$ cat src/rtl/cpu_arb_pkg.sv
// Shared arbitration types for the CPU-side request arbiters.
package cpu_arb_pkg;

    typedef enum logic {ARB_IDLE, ARB_GRANT} arb_state_t;
    typedef logic [1:0] req_idx_t;

    localparam int N_REQ = 4;

endpackage

$ cat src/rtl/Mux4x1.sv
// Plain 4:1 datapath mux, SIZE bits wide.
module Mux4x1 #(
    parameter int SIZE = 8
) (
    input  logic [SIZE-1:0] In0,
    input  logic [SIZE-1:0] In1,
    input  logic [SIZE-1:0] In2,
    input  logic [SIZE-1:0] In3,
    input  logic [1:0]      sel,
    output logic [SIZE-1:0] out
);

    always_comb begin
        case (sel)
            2'd0:    out = In0;
            2'd1:    out = In1;
            2'd2:    out = In2;
            default: out = In3;
        endcase
    end

endmodule

$ cat src/rtl/rr4_pick.sv
// Combinational 4-way round-robin pick: first set req bit after ptr, wrapping back to ptr itself.
module rr4_pick
    import cpu_arb_pkg::*;
(
    input  logic [N_REQ-1:0] req,
    input  req_idx_t         ptr,
    output req_idx_t         win,
    output logic             any
);

    req_idx_t w_idx;

    always_comb begin
        win   = '0;
        w_idx = '0;
        any   = |req;
        // Scan farthest first so the nearest set bit after ptr overwrites and wins.
        for (int k = N_REQ; k >= 1; k--) begin
            w_idx = ptr + req_idx_t'(k);
            if (req[w_idx]) win = w_idx;
        end
    end

endmodule

$ cat src/rtl/mux_rr_arbiter4.sv
// Round-robin arbiter sharing one SIZE-bit datapath among four requesters,
// with a per-grant beat cap so no requester can starve the others.
module mux_rr_arbiter4
    import cpu_arb_pkg::*;
#(
    parameter int SIZE     = 8,
    parameter int MAX_HOLD = 4
) (
    input  logic             clk,
    input  logic             rst_n,
    input  logic [3:0]       req,
    input  logic [SIZE-1:0]  In0,
    input  logic [SIZE-1:0]  In1,
    input  logic [SIZE-1:0]  In2,
    input  logic [SIZE-1:0]  In3,
    input  logic             out_ready,
    output logic [3:0]       gnt,
    output logic [1:0]       sel,
    output logic             out_valid,
    output logic [SIZE-1:0]  out_data
);

    localparam int                CNT_W    = $clog2(MAX_HOLD + 1);
    localparam logic [CNT_W-1:0]  CNT_LAST = CNT_W'(MAX_HOLD - 1);

    arb_state_t        r_state, w_state_nxt;
    req_idx_t          r_ptr,   w_ptr_nxt;
    req_idx_t          r_sel,   w_sel_nxt;
    logic [CNT_W-1:0]  r_cnt,   w_cnt_nxt;
    logic [N_REQ-1:0]  r_gnt,   w_gnt_nxt;

    req_idx_t          w_pick_ptr;
    req_idx_t          w_win;
    logic              w_any;
    logic              w_beat;
    logic              w_release;

    // While granted, arbitrate as if ptr already moved to the owner, so a
    // release can hand over on the same edge with the owner at lowest priority.
    assign w_pick_ptr = (r_state == ARB_GRANT) ? r_sel : r_ptr;

    rr4_pick u_pick (
        .req (req),
        .ptr (w_pick_ptr),
        .win (w_win),
        .any (w_any)
    );

    Mux4x1 #(.SIZE(SIZE)) u_mux (
        .In0 (In0),
        .In1 (In1),
        .In2 (In2),
        .In3 (In3),
        .sel (r_sel),
        .out (out_data)
    );

    assign out_valid = (r_gnt != '0) && req[r_sel];
    assign w_beat    = out_valid && out_ready;
    assign w_release = (r_state == ARB_GRANT) &&
                       (!req[r_sel] || (w_beat && (r_cnt == CNT_LAST)));

    always_comb begin
        w_state_nxt = r_state;
        w_ptr_nxt   = r_ptr;
        w_sel_nxt   = r_sel;
        w_cnt_nxt   = r_cnt;
        w_gnt_nxt   = r_gnt;
        case (r_state)
            ARB_IDLE: begin
                if (w_any) begin
                    w_state_nxt = ARB_GRANT;
                    w_gnt_nxt   = N_REQ'(1) << w_win;
                    w_sel_nxt   = w_win;
                    w_cnt_nxt   = '0;
                end
            end
            default: begin
                if (w_release) begin
                    w_ptr_nxt = r_sel;
                    w_cnt_nxt = '0;
                    if (w_any) begin
                        w_gnt_nxt = N_REQ'(1) << w_win;
                        w_sel_nxt = w_win;
                    end else begin
                        w_state_nxt = ARB_IDLE;
                        w_gnt_nxt   = '0;
                    end
                end else if (w_beat) begin
                    w_cnt_nxt = r_cnt + CNT_W'(1);
                end
            end
        endcase
    end

    always_ff @(posedge clk or negedge rst_n) begin
        if (!rst_n) begin
            r_state <= ARB_IDLE;
            r_ptr   <= 2'd3;
            r_sel   <= '0;
            r_cnt   <= '0;
            r_gnt   <= '0;
        end else begin
            r_state <= w_state_nxt;
            r_ptr   <= w_ptr_nxt;
            r_sel   <= w_sel_nxt;
            r_cnt   <= w_cnt_nxt;
            r_gnt   <= w_gnt_nxt;
        end
    end

    assign gnt = r_gnt;
    assign sel = r_sel;

endmodule

$ cat config.mk
export PLATFORM = ihp-sg13g2
export DESIGN_NAME = mux_rr_arbiter4
export DESIGN_NICKNAME = d
export VERILOG_FILES = /design/src/rtl/cpu_arb_pkg.sv /design/src/rtl/Mux4x1.sv /design/src/rtl/rr4_pick.sv /design/src/rtl/mux_rr_arbiter4.sv
export SDC_FILE = /design/constraint.sdc
export NUM_CORES = 1
export LEC_CHECK = 0
export BUFFER_PORTS_ARGS = -buffer_cell sg13g2_buf_2
export CORE_AREA = 20 20 89 92
export CTS_CLUSTER_SIZE = 4
export DETAILED_ROUTE_END_ITERATION = 6
export DIE_AREA = 0 0 109 112
export HOLD_SLACK_MARGIN = 0.05
export PLACE_DENSITY = 0.67
export SYNTH_ARGS = -nofsm -noshare
export SYNTH_HDL_FRONTEND = slang
export SYNTH_SLANG_ARGS = --single-unit
$ cat constraint.sdc
create_clock -name clk -period 1.25 [get_ports clk]
set_clock_uncertainty 0.05 [all_clocks]
set_input_delay 0.0625 -clock clk [delete_from_list [all_inputs] [get_ports clk]]
set_output_delay 0.0625 -clock clk [all_outputs]
set_load 0.005 [all_outputs]
---- Yosys cells after proc, flatten, opt, wreduce, memory -nomap -nowiden ----
Cells that the tools add are included.
operators by class
  multiply operators ...................... 0
  div/mod/pow operators ................... 0
  bitwise gates (word level) .............. 0
  add/sub/neg operators ................... 4
  $lt $le $gt $ge ......................... 5
  reductions and logical operators ........ 13
  mux-type cells .......................... 30
  equality and inequality tests ........... 5
  shift operators ......................... 1
operator list
  operator                                                                       count
  8-bit one-hot mux with 3 select lines                                          1
  2-bit 2-to-1 mux                                                               8
  4-bit 2-to-1 mux                                                               4
  2-bit by 3-bit less-than comparator with 1-bit output (second input constant)  5
  3-bit 2-to-1 mux                                                               4
  1-bit binary-select mux with 2-bit select                                      5
  1-bit 2-to-1 mux                                                               8
  2-bit AND reduction                                                            3
  2-bit adder (second input constant)                                            2
  1-bit logical AND                                                              4
  4-bit nonzero test                                                             1
  4-bit OR reduction                                                             1
  1-bit by 2-bit << shifter with 4-bit output (first input constant)             1
  3-bit by 1-bit adder with 3-bit output (second input constant)                 1
  3-bit by 2-bit == test with 1-bit output (second input constant)               1
  3-bit by 1-bit inequality test with 1-bit output (second input constant)       1
  2-bit by 1-bit adder with 2-bit output (second input constant)                 1
  2-bit by 1-bit == test with 1-bit output (second input constant)               1
  2-bit == test (second input constant)                                          1
  2-bit logical NOT                                                              1
  2-bit by 1-bit inequality test with 1-bit output (second input constant)       1
  2-bit nonzero test                                                             1
  1-bit logical NOT                                                              1
  1-bit logical OR                                                               1
storage, ports and cells
  bits in writable memories ............... 0
  ROM bits ................................ 0
  logic and storage cells ................. 63
  input bits .............................. 39
  memories ................................ 0
  register bits ........................... 12
  bits in latches ......................... 0

---- Depth between registers and ports, before layout ----
Gate-level depths: netlist of the first run.
  depth after elaboration ................. 11
  mapped depth ............................ 6

---- Hierarchy ----
From an unflattened synthesis of the first run, not the netlist that was laid out.
second synthesis, totals
  cells, all modules ...................... 90
  area, all modules ....................... 1,638.4 um^2
by module, submodules not included
  module           seq. area each (um^2)  cells an instance  times used  area an instance (um^2)
  mux_rr_arbiter4  587.9                  65                 1           1,137.6
  Mux4x1           0.0                    10                 1           359.3
  rr4_pick         0.0                    15                 1           141.5

---- Worst setup path after synthesis of the first run ----
Ideal clock, no wire load.
  kind .................................... flip-flop to flip-flop
  from .................................... register r_sel[1], in the netlist sel[1]
  to ...................................... register r_gnt[0], in the netlist gnt[0]
  arrival time ............................ 0.859 ns
  buffers on the path ..................... 0
  cell stages (with the launch flop) ...... 6
  setup slack ............................. 0.213 ns
  data required time ...................... 1.072 ns
  path through ............................ dfrbpq_1 mux4_1 and2_1 a21oi_2 nand2b_1 o21ai_1
on the way
  longest elaborated chain between the ends .. 11
  elaborated cells between the ends (all ways) .. 31
RTL lines
  item                                                                                  line                                          RTL
  start: declaration                                                                    mux_rr_arbiter4.sv:28                         req_idx_t r_sel, w_sel_nxt;
  start signal: assignment                                                              mux_rr_arbiter4.sv:106                        r_sel <= w_sel_nxt;
  2-bit 2-to-1 mux                                                                      mux_rr_arbiter4.sv:40                         assign w_pick_ptr = (r_state == ARB_GRANT) ? r_sel : r_ptr;
  2-bit adder / 1-bit binary-select mux with 2-bit select (equally long branches)       rr4_pick.sv:19, rr4_pick.sv:20
  1-bit binary-select mux with 2-bit select / 1-bit 2-to-1 mux (equally long branches)  rr4_pick.sv:20                                if (req[w_idx]) win = w_idx;
  1-bit 2-to-1 mux (not written as such) / 2-bit 2-to-1 mux (equally long branches)     rr4_pick.sv:20
  2-bit 2-to-1 mux (3 in a row)                                                         rr4_pick.sv:20
  1-bit by 2-bit << shifter with 4-bit output                                           mux_rr_arbiter4.sv:73, mux_rr_arbiter4.sv:83
  4-bit 2-to-1 mux                                                                      mux_rr_arbiter4.sv:82                         if (w_any) begin
  4-bit 2-to-1 mux                                                                      mux_rr_arbiter4.sv:79                         if (w_release) begin
  4-bit 2-to-1 mux                                                                      mux_rr_arbiter4.sv:69                         case (r_state)
  end signal: assignment                                                                mux_rr_arbiter4.sv:108                        r_gnt <= w_gnt_nxt;
  end: declaration                                                                      mux_rr_arbiter4.sv:30                         logic [N_REQ-1:0] r_gnt, w_gnt_nxt;
Several ways; a longest one is shown, not always the timed one. The select of a mux whose other input is x is not followed.
A chain may end at the register's enable or synchronous reset.

---- Worst setup path in the final report of the first run ----
  from .................................... register r_sel[1], in the netlist sel[1]
  to ...................................... register r_gnt[3], in the netlist gnt[3]
The elaborated chain is that of the path after synthesis.

==> results of run 1 <==
==> per-layer routing <==
layer | vias up | global-route usage | part of all wire
Metal5 | - | 0 | 0
Metal4 | 0 | 0 | 0.011
Metal3 | 9 | 0.0976 | 0.58
Metal2 | 424 | 0.103 | 0.41
Metal1 | 506 | - | -
==> final cells by class <==
class                      instances  area (µm²)  area share
clock buffer                       3        27.2      0.0122
inverter                           8        43.5      0.0196
multi-input combinational         75        1010       0.452
sequential                        12         590       0.265
timing repair buffer              61         557       0.251
==> critical path, delay by kind of cell (launching register included) <==
kind             cells  cell delay (ns)
AO/OA/AOI/OAI        2             0.23
flip-flops           1             0.26
multiplexers         1             0.30
AND/OR/NAND/NOR      2             0.20
==> path summary, 6_finish.rpt <==
check,from,to
setup / recovery,sel[1]$_DFFE_PN0P_,gnt[3]$_DFFE_PN0P_
hold / removal,req[3],r_state$_DFF_PN0_
setup reg to reg,sel[1]$_DFFE_PN0P_,gnt[3]$_DFFE_PN0P_
hold reg to reg,r_cnt[2]$_DFFE_PN0P_,r_cnt[2]$_DFFE_PN0P_
max in group asynchronous,rst_n,r_ptr[1]$_DFFE_PN1P_
min in group asynchronous,rst_n,gnt[2]$_DFFE_PN0P_
==> state kept, by name (all words and copies together) (netlist names) <==
signal	flops
sel	2
r_cnt	3
r_ptr	2
r_state	1
gnt	4
==> Yosys cell counts (all sizes together) <==
cell type,n,area share
o21ai,14,0.076
dfrbpq,12,0.35
nand2,12,0.054
mux4,9,0.20
inv,8,0.026
nor2,7,0.030
and2,4,0.022
a21oi,3,0.019
a221oi,3,0.026
a22oi,3,0.019
buf,3,0.024
nand2b,3,0.016
and4,2,0.017
nand3b,2,0.015
nand4,2,0.013
nor3,2,0.011
nor4,2,0.026
nand3,1,0.0054
nor2b,1,0.0054
or2,1,0.0054
or3,1,0.0076
or4,1,0.0087
xnor2,1,0.0087
xor2,1,0.0087
==> power breakdown <==
| group | switching (mW) | total (mW) | internal, mW |
|---|---|---|---|
| clock network | 0.0784 | 0.127 | 0.0481 |
| logic | 0.432 | 1.02 | 0.587 |
| registers | 0.0824 | 0.784 | 0.702 |
==> cell families after synthesis <==
kind of cell	Yosys count
AOI/OAI and AO/OA	23
and+or+nand+nor	41
muxes	9
DFF	12
buffers and inverters	11
xor gates and xnor gates	2
==> through the flow <==
step                       util  setup WS, ns  area, µm²
final                     0.476        0.0839       2220
after global routing      0.476        0.0100       2220
after CTS                 0.472        0.0825       2200
after detailed placement  0.466         0.101       2180
after global placement    0.466         0.152       2180
after floorplan               -         0.213       1680
==> timing repair <==
action / CTS / global route
gates cloned: 0 / 0
gates resized for setup: 1 / 1
endpoints found under the setup margin: 8 / 1
hold endpoints to repair: 0 / 1
hold buffers: 0 / 1
==> reports/results.ini, run 1 <==
[run_status]
status=finished, final reports clean

[synth]
synthMuxAreaShare=0.205
ys_seq_area_frac=0.351
yosys.area_share.xor_xnor=0.0173
synth.distinct_cells=28
synth-simple-area-share=0.237
synth_compound_area_frac=0.141
syn_nets=137
synth_area_per_cell_um2=17.1
synth_seq_cells=12
post_synth_inst_count=98
syn_area_mm2=0.00168
synth-warning-count=1
synth_comb_area_leader=simple AND/OR/NAND/NOR gates

[sta]
grt_setup_unrepaired=no
drv_fanout=0
finalSetupTns_ns=0
max_slew_margin=0.913
tightest_slew_ns=0.219
period_minus_slack_ns=1.17
holdWs_ns=0.0809
post-route-period-util=0.933
hold_violations=0
fmax_ghz=0.858
drv_slew=0
finalSetupViolCount=0

[layout]
instances_no_fill=159
layout_common_cells=buf_2 (57), o21ai_1 (14), nand2_1 (11), dfrbpq_1 (11), mux4_1 (9)
drive_above_1_share=0.396
area.growth.synth_to_final_pct=32.6
nets=200
n_antenna_cell=0
final_common_cell=buf_2
filler_cell_count=284

[critical_path]
max_stage_delay_ns=0.30
worstSetupPathType=reg2reg
reg2regPathDepth=5
r2r_slack_ns=0.08
slowest_stage=mux4_1
required_ns=1.25
critPathLaunchType=flop
worst_setup_path_end_kind=flop
critPathMaxFanout=6
cp_cell_sequence=mux4_1, and2_1, a21oi_2, nand2_2, o21ai_1
crit_arrival_ns=1.16

[global_route]
grt_pass1_vias=1034
antenna_found_initial=0
track_usage=0.0503
grt_pass1_wl_mm=6.67
grt_start_max_net_pins=9
overflow=0

[clock_network]
cts_setup_buffers=0
numClockSinks=12
clk_latency_ns=0.17
numCtsBuffers=3
cts-root-buf=buf_2
htreeDepth=1
cts_tree=built
clk_pin_slew_worst_paths_ns=0.07
cts_buffer_depth=2

[placed_design]
routabilityCongestion=0.632
hpwl_mm=3.81
place_inst=155
io_buffers=53

[floorplanning]
initial_core_util=0.359
dieArea_mm2=0.0122
die_width_um=109
dieHeight_um=112
coreArea_mm2=0.00467
rows=18
ioPinCount=54
tap_cells=0

[flow_run]
timing.max_cap.violations=0

[drt]
dr.pass1.iters=4
drc_errors=0
via_per_inst=5.91
ant_nets=0
drt-total-wl_mm=4.38
wl_metal3_mm=2.55
wl_per_cell_um=27.6
wl_metal2_mm=1.78
num_vias=939
drt_iter0_markers=45
wl_metal4_um=48

[power]
finalPower_mw=1.93
ir_drop_uv=11100
p_per_area_mw_per_mm2=868
power_leakage_nw=165

[hold_path]
hold_class=in2reg
hold_depth=3

Note: power is estimated with default switching activity, not from simulation.
==> run 2, diff against run 1 <==
- CORE_AREA: 20 20 89 92 -> 18 18 87 90
- DIE_AREA: 0 0 109 112 -> 0 0 105 108
- clock period: 1.25 -> 1.4 ns (I/O delays scaled with it)
==> reports/results.ini, run 2 (synthesis results as in run 1) <==
[run_status]
status=finished, final reports clean

[global_route]
grt_pass1_wl_mm=6.88
track_usage=0.0543
grt_pass1_vias=1037
grt_start_max_net_pins=9
overflow=0
antenna_found_initial=0

[clock_network]
clk_latency_ns=0.16
htreeDepth=1
cts_buffer_depth=2
numClockSinks=12
clk_pin_slew_worst_paths_ns=0.07
numCtsBuffers=3
cts_tree=built
cts-hold-fix-buffers=0
cts-root-buf=buf_2

[sta]
drv_fanout=0
tightest_slew_ns=0.242
layout_setup_ws_ns=0.183
fmax_ghz=0.822
finalSetupTns_ns=0
drv_slew=0
post-route-period-util=0.869
period_minus_slack_ns=1.22
finalSetupViolCount=0
max_slew_margin=0.904
hold_violations=0
grt_setup_unrepaired=no

[floorplanning]
coreArea_mm2=0.00467
initial_core_util=0.359
ioPinCount=54
rows=18
die_width_um=105
dieArea_mm2=0.0113
dieHeight_um=108
tap_cells=0

[power]
ir_drop_uv=4560
p_per_area_mw_per_mm2=783
switchingPower_mw=0.537
swShare=0.311
combPwrFrac=0.533
internal_power_mw=1.19
pwr-share-seq=0.403
power_leakage_nw=163
clock_power_share=0.063

[layout]
drive_above_1_share=0.390
nets=200
layout_common_cells=buf_2 (58), o21ai_1 (14), dfrbpq_1 (12)
largest_reg_flops=4
area.growth.synth_to_final_pct=31.6
filler_cell_count=299
n_antenna_cell=0
final_common_cell=buf_2

[critical_path]
critPathLaunchType=flop
worst_setup_path_end_kind=output pin
required_ns=1.28
cp_cell_sequence=buf_2, buf_2, mux4_1, buf_2
crit_arrival_ns=1.10
path_common_cell=buf_2
critPathMaxFanout=8
slowest_stage=mux4_1
max_stage_delay_ns=0.26
worstSetupPathType=reg2out
path_buf_inv=3
cp_top_family=buffers and inverters

[placed_design]
io_buffers=53
place_ws_ns=0.215
hpwl_mm=3.88
routabilityCongestion=0.672

[drt]
drt-total-wl_mm=4.38
drc_errors=0
via_per_inst=5.80
wl_per_cell_um=27.5
ant_nets=0
dr.pass1.iters=4
drt_iter0_markers=36
num_vias=922

[flow_run]
timing.max_cap.violations=0

[hold_path]
hold_class=in2async

run 2: changes by cell type in the layout (fill, tap and decap cells not counted), sizes merged:
cell,before,now
buf,63,64
dlygate4sd3,1,0
run 2: final timing paths:
kind / slack (ns) / to / start / cells past startpoint
worst min register to register: 0.23 / r_cnt[2]$_DFFE_PN0P_ / r_cnt[2]$_DFFE_PN0P_ / 2
min in group clk: 0.08 / r_state$_DFF_PN0_ / req[0] / 3
max in group asynchronous: 0.98 / sel[1]$_DFFE_PN0P_ / rst_n / 2
worst min-delay path: 0.08 / r_cnt[0]$_DFFE_PN0P_ / rst_n / 1
worst max-delay path: 0.18 / out_data[6] / sel[1]$_DFFE_PN0P_ / 4
worst max register to register: 0.20 / gnt[2]$_DFFE_PN0P_ / r_state$_DFF_PN0_ / 6
run 2: cell type report:
class	count	area, µm²	area share
Clock buffer	3	27.2	0.0123
Multi-Input combinational cell	75	1010	0.456
Sequential cell	12	588	0.266
Timing Repair Buffer	61	543	0.246
Inverter	8	43.5	0.0197
run 2: metal layers:
metal / share of wire / vias up / GRT usage / wire, µm
Metal1: - / 509 / - / -
Metal2: 0.43 / 403 / 0.114 / 1900
Metal3: 0.56 / 10 / 0.103 / 2440
Metal4: 0.0089 / 0 / 0 / 39
Metal5: 0 / - / 0 / 0
run 2: power by group through the flow:
stage | Sequential [mW] | Clock (mW) | Combinational (mW)
floorplan | 0.688 | 0 | 0.620
global placement | 0.702 | 0 | 0.909
detailed placement | 0.707 | 0 | 0.921
CTS | 0.698 | 0.111 | 0.926
global route | 0.711 | 0.123 | 1.00
finish | 0.697 | 0.109 | 0.921
run 2: worst reg2reg max path, delay by kind of cell, from the launching register on:
kind	cells	stage delay [ns]
AOI/OAI and AO/OA	2	0.32
DFF	1	0.23
and+or+nand+nor	3	0.37
buffers and inverters	1	0.11
run 2: per-stage QoR:
stage / hold WS (ns) / util / instances / instance area [µm²] / power (mW)
after floorplan: 0.117 / - / 98 / 1680 / 1.31
after global placement: 0.213 / 0.466 / 156 / 2180 / 1.61
after detailed placement: 0.214 / 0.466 / 156 / 2180 / 1.63
after CTS: 0.0838 / 0.472 / 159 / 2200 / 1.73
after global routing: 0.0831 / 0.472 / 159 / 2210 / 1.84
final: 0.0832 / 0.472 / 159 / 2210 / 1.73
run 2: what timing repair did:
action                                  CTS  global route
setup buffers                             0             0
gates resized for setup                   0             1
endpoints found under the setup margin    0             1
==> run 3, diff against run 2 <==
- PLACE_DENSITY: 0.67 -> 0.74
==> reports/results.ini, run 3 (synthesis results as in run 1) <==
[critical_path]
worst_setup_path_end_kind=output pin
max_stage_delay_ns=0.31
required_ns=1.28
path_buf_inv=2
cp_cell_sequence=buf_1, mux4_1, buf_2
slowest_stage=dfrbpq_1
worstSetupPathType=reg2out
critPathMaxFanout=8
cp_top_family=buffers and inverters
critPathLaunchType=flop
crit_arrival_ns=1.10

[sta]
tightest_slew_ns=0.217
finalSetupTns_ns=0
drv_fanout=0
hold_violations=0
post-route-period-util=0.871
finalSetupViolCount=0
grt_setup_unrepaired=no
max_slew_margin=0.913
period_minus_slack_ns=1.22
drv_slew=0
fmax_ghz=0.820

[drt]
ant_nets=0
wl_per_cell_um=27.1
num_vias=969
drc_errors=0
drt_iter0_markers=33
dr.pass1.iters=4
drt-total-wl_mm=4.23
via_per_inst=6.21

[layout]
final_common_cell=buf_2
n_antenna_cell=0
largest_reg_flops=4
area.growth.synth_to_final_pct=30.2
nets=197
drive_above_1_share=0.391
layout_common_cells=buf_2 (57), o21ai_1 (14), dfrbpq_1 (12)

[clock_network]
cts-hold-fix-buffers=0
numClockSinks=12
cts_resized=0
cts_buffer_depth=2
cts_setup_buffers=0
clk_latency_ns=0.16
clk_pin_slew_worst_paths_ns=0.07
htreeDepth=1
cts-root-buf=buf_2
cts_tree=built
numCtsBuffers=3

[power]
power_leakage_nw=167
p_per_area_mw_per_mm2=787
ir_drop_uv=3920
finalPower_mw=1.72

[placed_design]
routabilityCongestion=0.667
hpwl_mm=3.72
io_buffers=53

[floorplanning]
dieHeight_um=108
dieArea_mm2=0.0113
die_width_um=105
rows=18
ioPinCount=54
initial_core_util=0.359
coreArea_mm2=0.00467
tap_cells=0

[global_route]
grt_start_max_net_pins=9
antenna_found_initial=0
grt_pass1_vias=1014
grt_pass1_wl_mm=6.65
overflow=0
track_usage=0.0524

[flow_run]
timing.max_cap.violations=0

[hold_path]
hold_class=in2async

[run_status]
status=finished, final reports clean

run 3: changes by cell type in the layout (fill, tap and decap cells not counted), sizes merged:
cell	previous run	this run
buf	64	61
run 3: cell type report:
type | count | area, µm²
sequential | 12 | 588
multi-input combinational | 75 | 1010
timing repair buffer | 58 | 519
inverter | 8 | 43.5
clock buffer | 3 | 27.2
fill | 288 | 2490
run 3: path summary, 6_finish.rpt:
check / to / cells past startpoint / startpoint / slack (ns)
min in group clk: r_cnt[2]$_DFFE_PN0P_ / 4 / req[3] / 0.13
setup reg to reg: gnt[3]$_DFFE_PN0P_ / 5 / sel[1]$_DFFE_PN0P_ / 0.19
max in group asynchronous: r_ptr[1]$_DFFE_PN1P_ / 2 / rst_n / 0.96
hold / removal: r_cnt[1]$_DFFE_PN0P_ / 1 / rst_n / 0.08
setup / recovery: out_data[5] / 3 / sel[0]$_DFFE_PN0P_ / 0.18
hold reg to reg: r_cnt[2]$_DFFE_PN0P_ / 2 / r_cnt[2]$_DFFE_PN0P_ / 0.23
run 3: power breakdown:
group | switching, mW | internal, mW | total, mW
clock | 0.0650 | 0.0429 | 0.108
sequential | 0.0840 | 0.626 | 0.710
combinational | 0.387 | 0.512 | 0.900
total | 0.536 | 1.18 | 1.72
run 3: through the flow:
step                      utilization  std cells  setup WS (ns)  instance area, µm²  hold WS, ns
after floorplan                     -         98          0.363                1680        0.117
after global placement          0.462        153          0.297                2160        0.215
after detailed placement        0.462        153          0.236                2160        0.213
after CTS                       0.467        156          0.163                2180       0.0680
after global routing            0.467        156         0.0928                2180       0.0541
final                           0.467        156          0.181                2180       0.0753
run 3: metal layers:
layer / vias to the layer above / track usage / routed length (µm)
Metal5: - / 0 / 0
Metal4: 0 / 0 / 98
Metal3: 23 / 0.101 / 2340
Metal2: 447 / 0.108 / 1800
Metal1: 499 / - / -
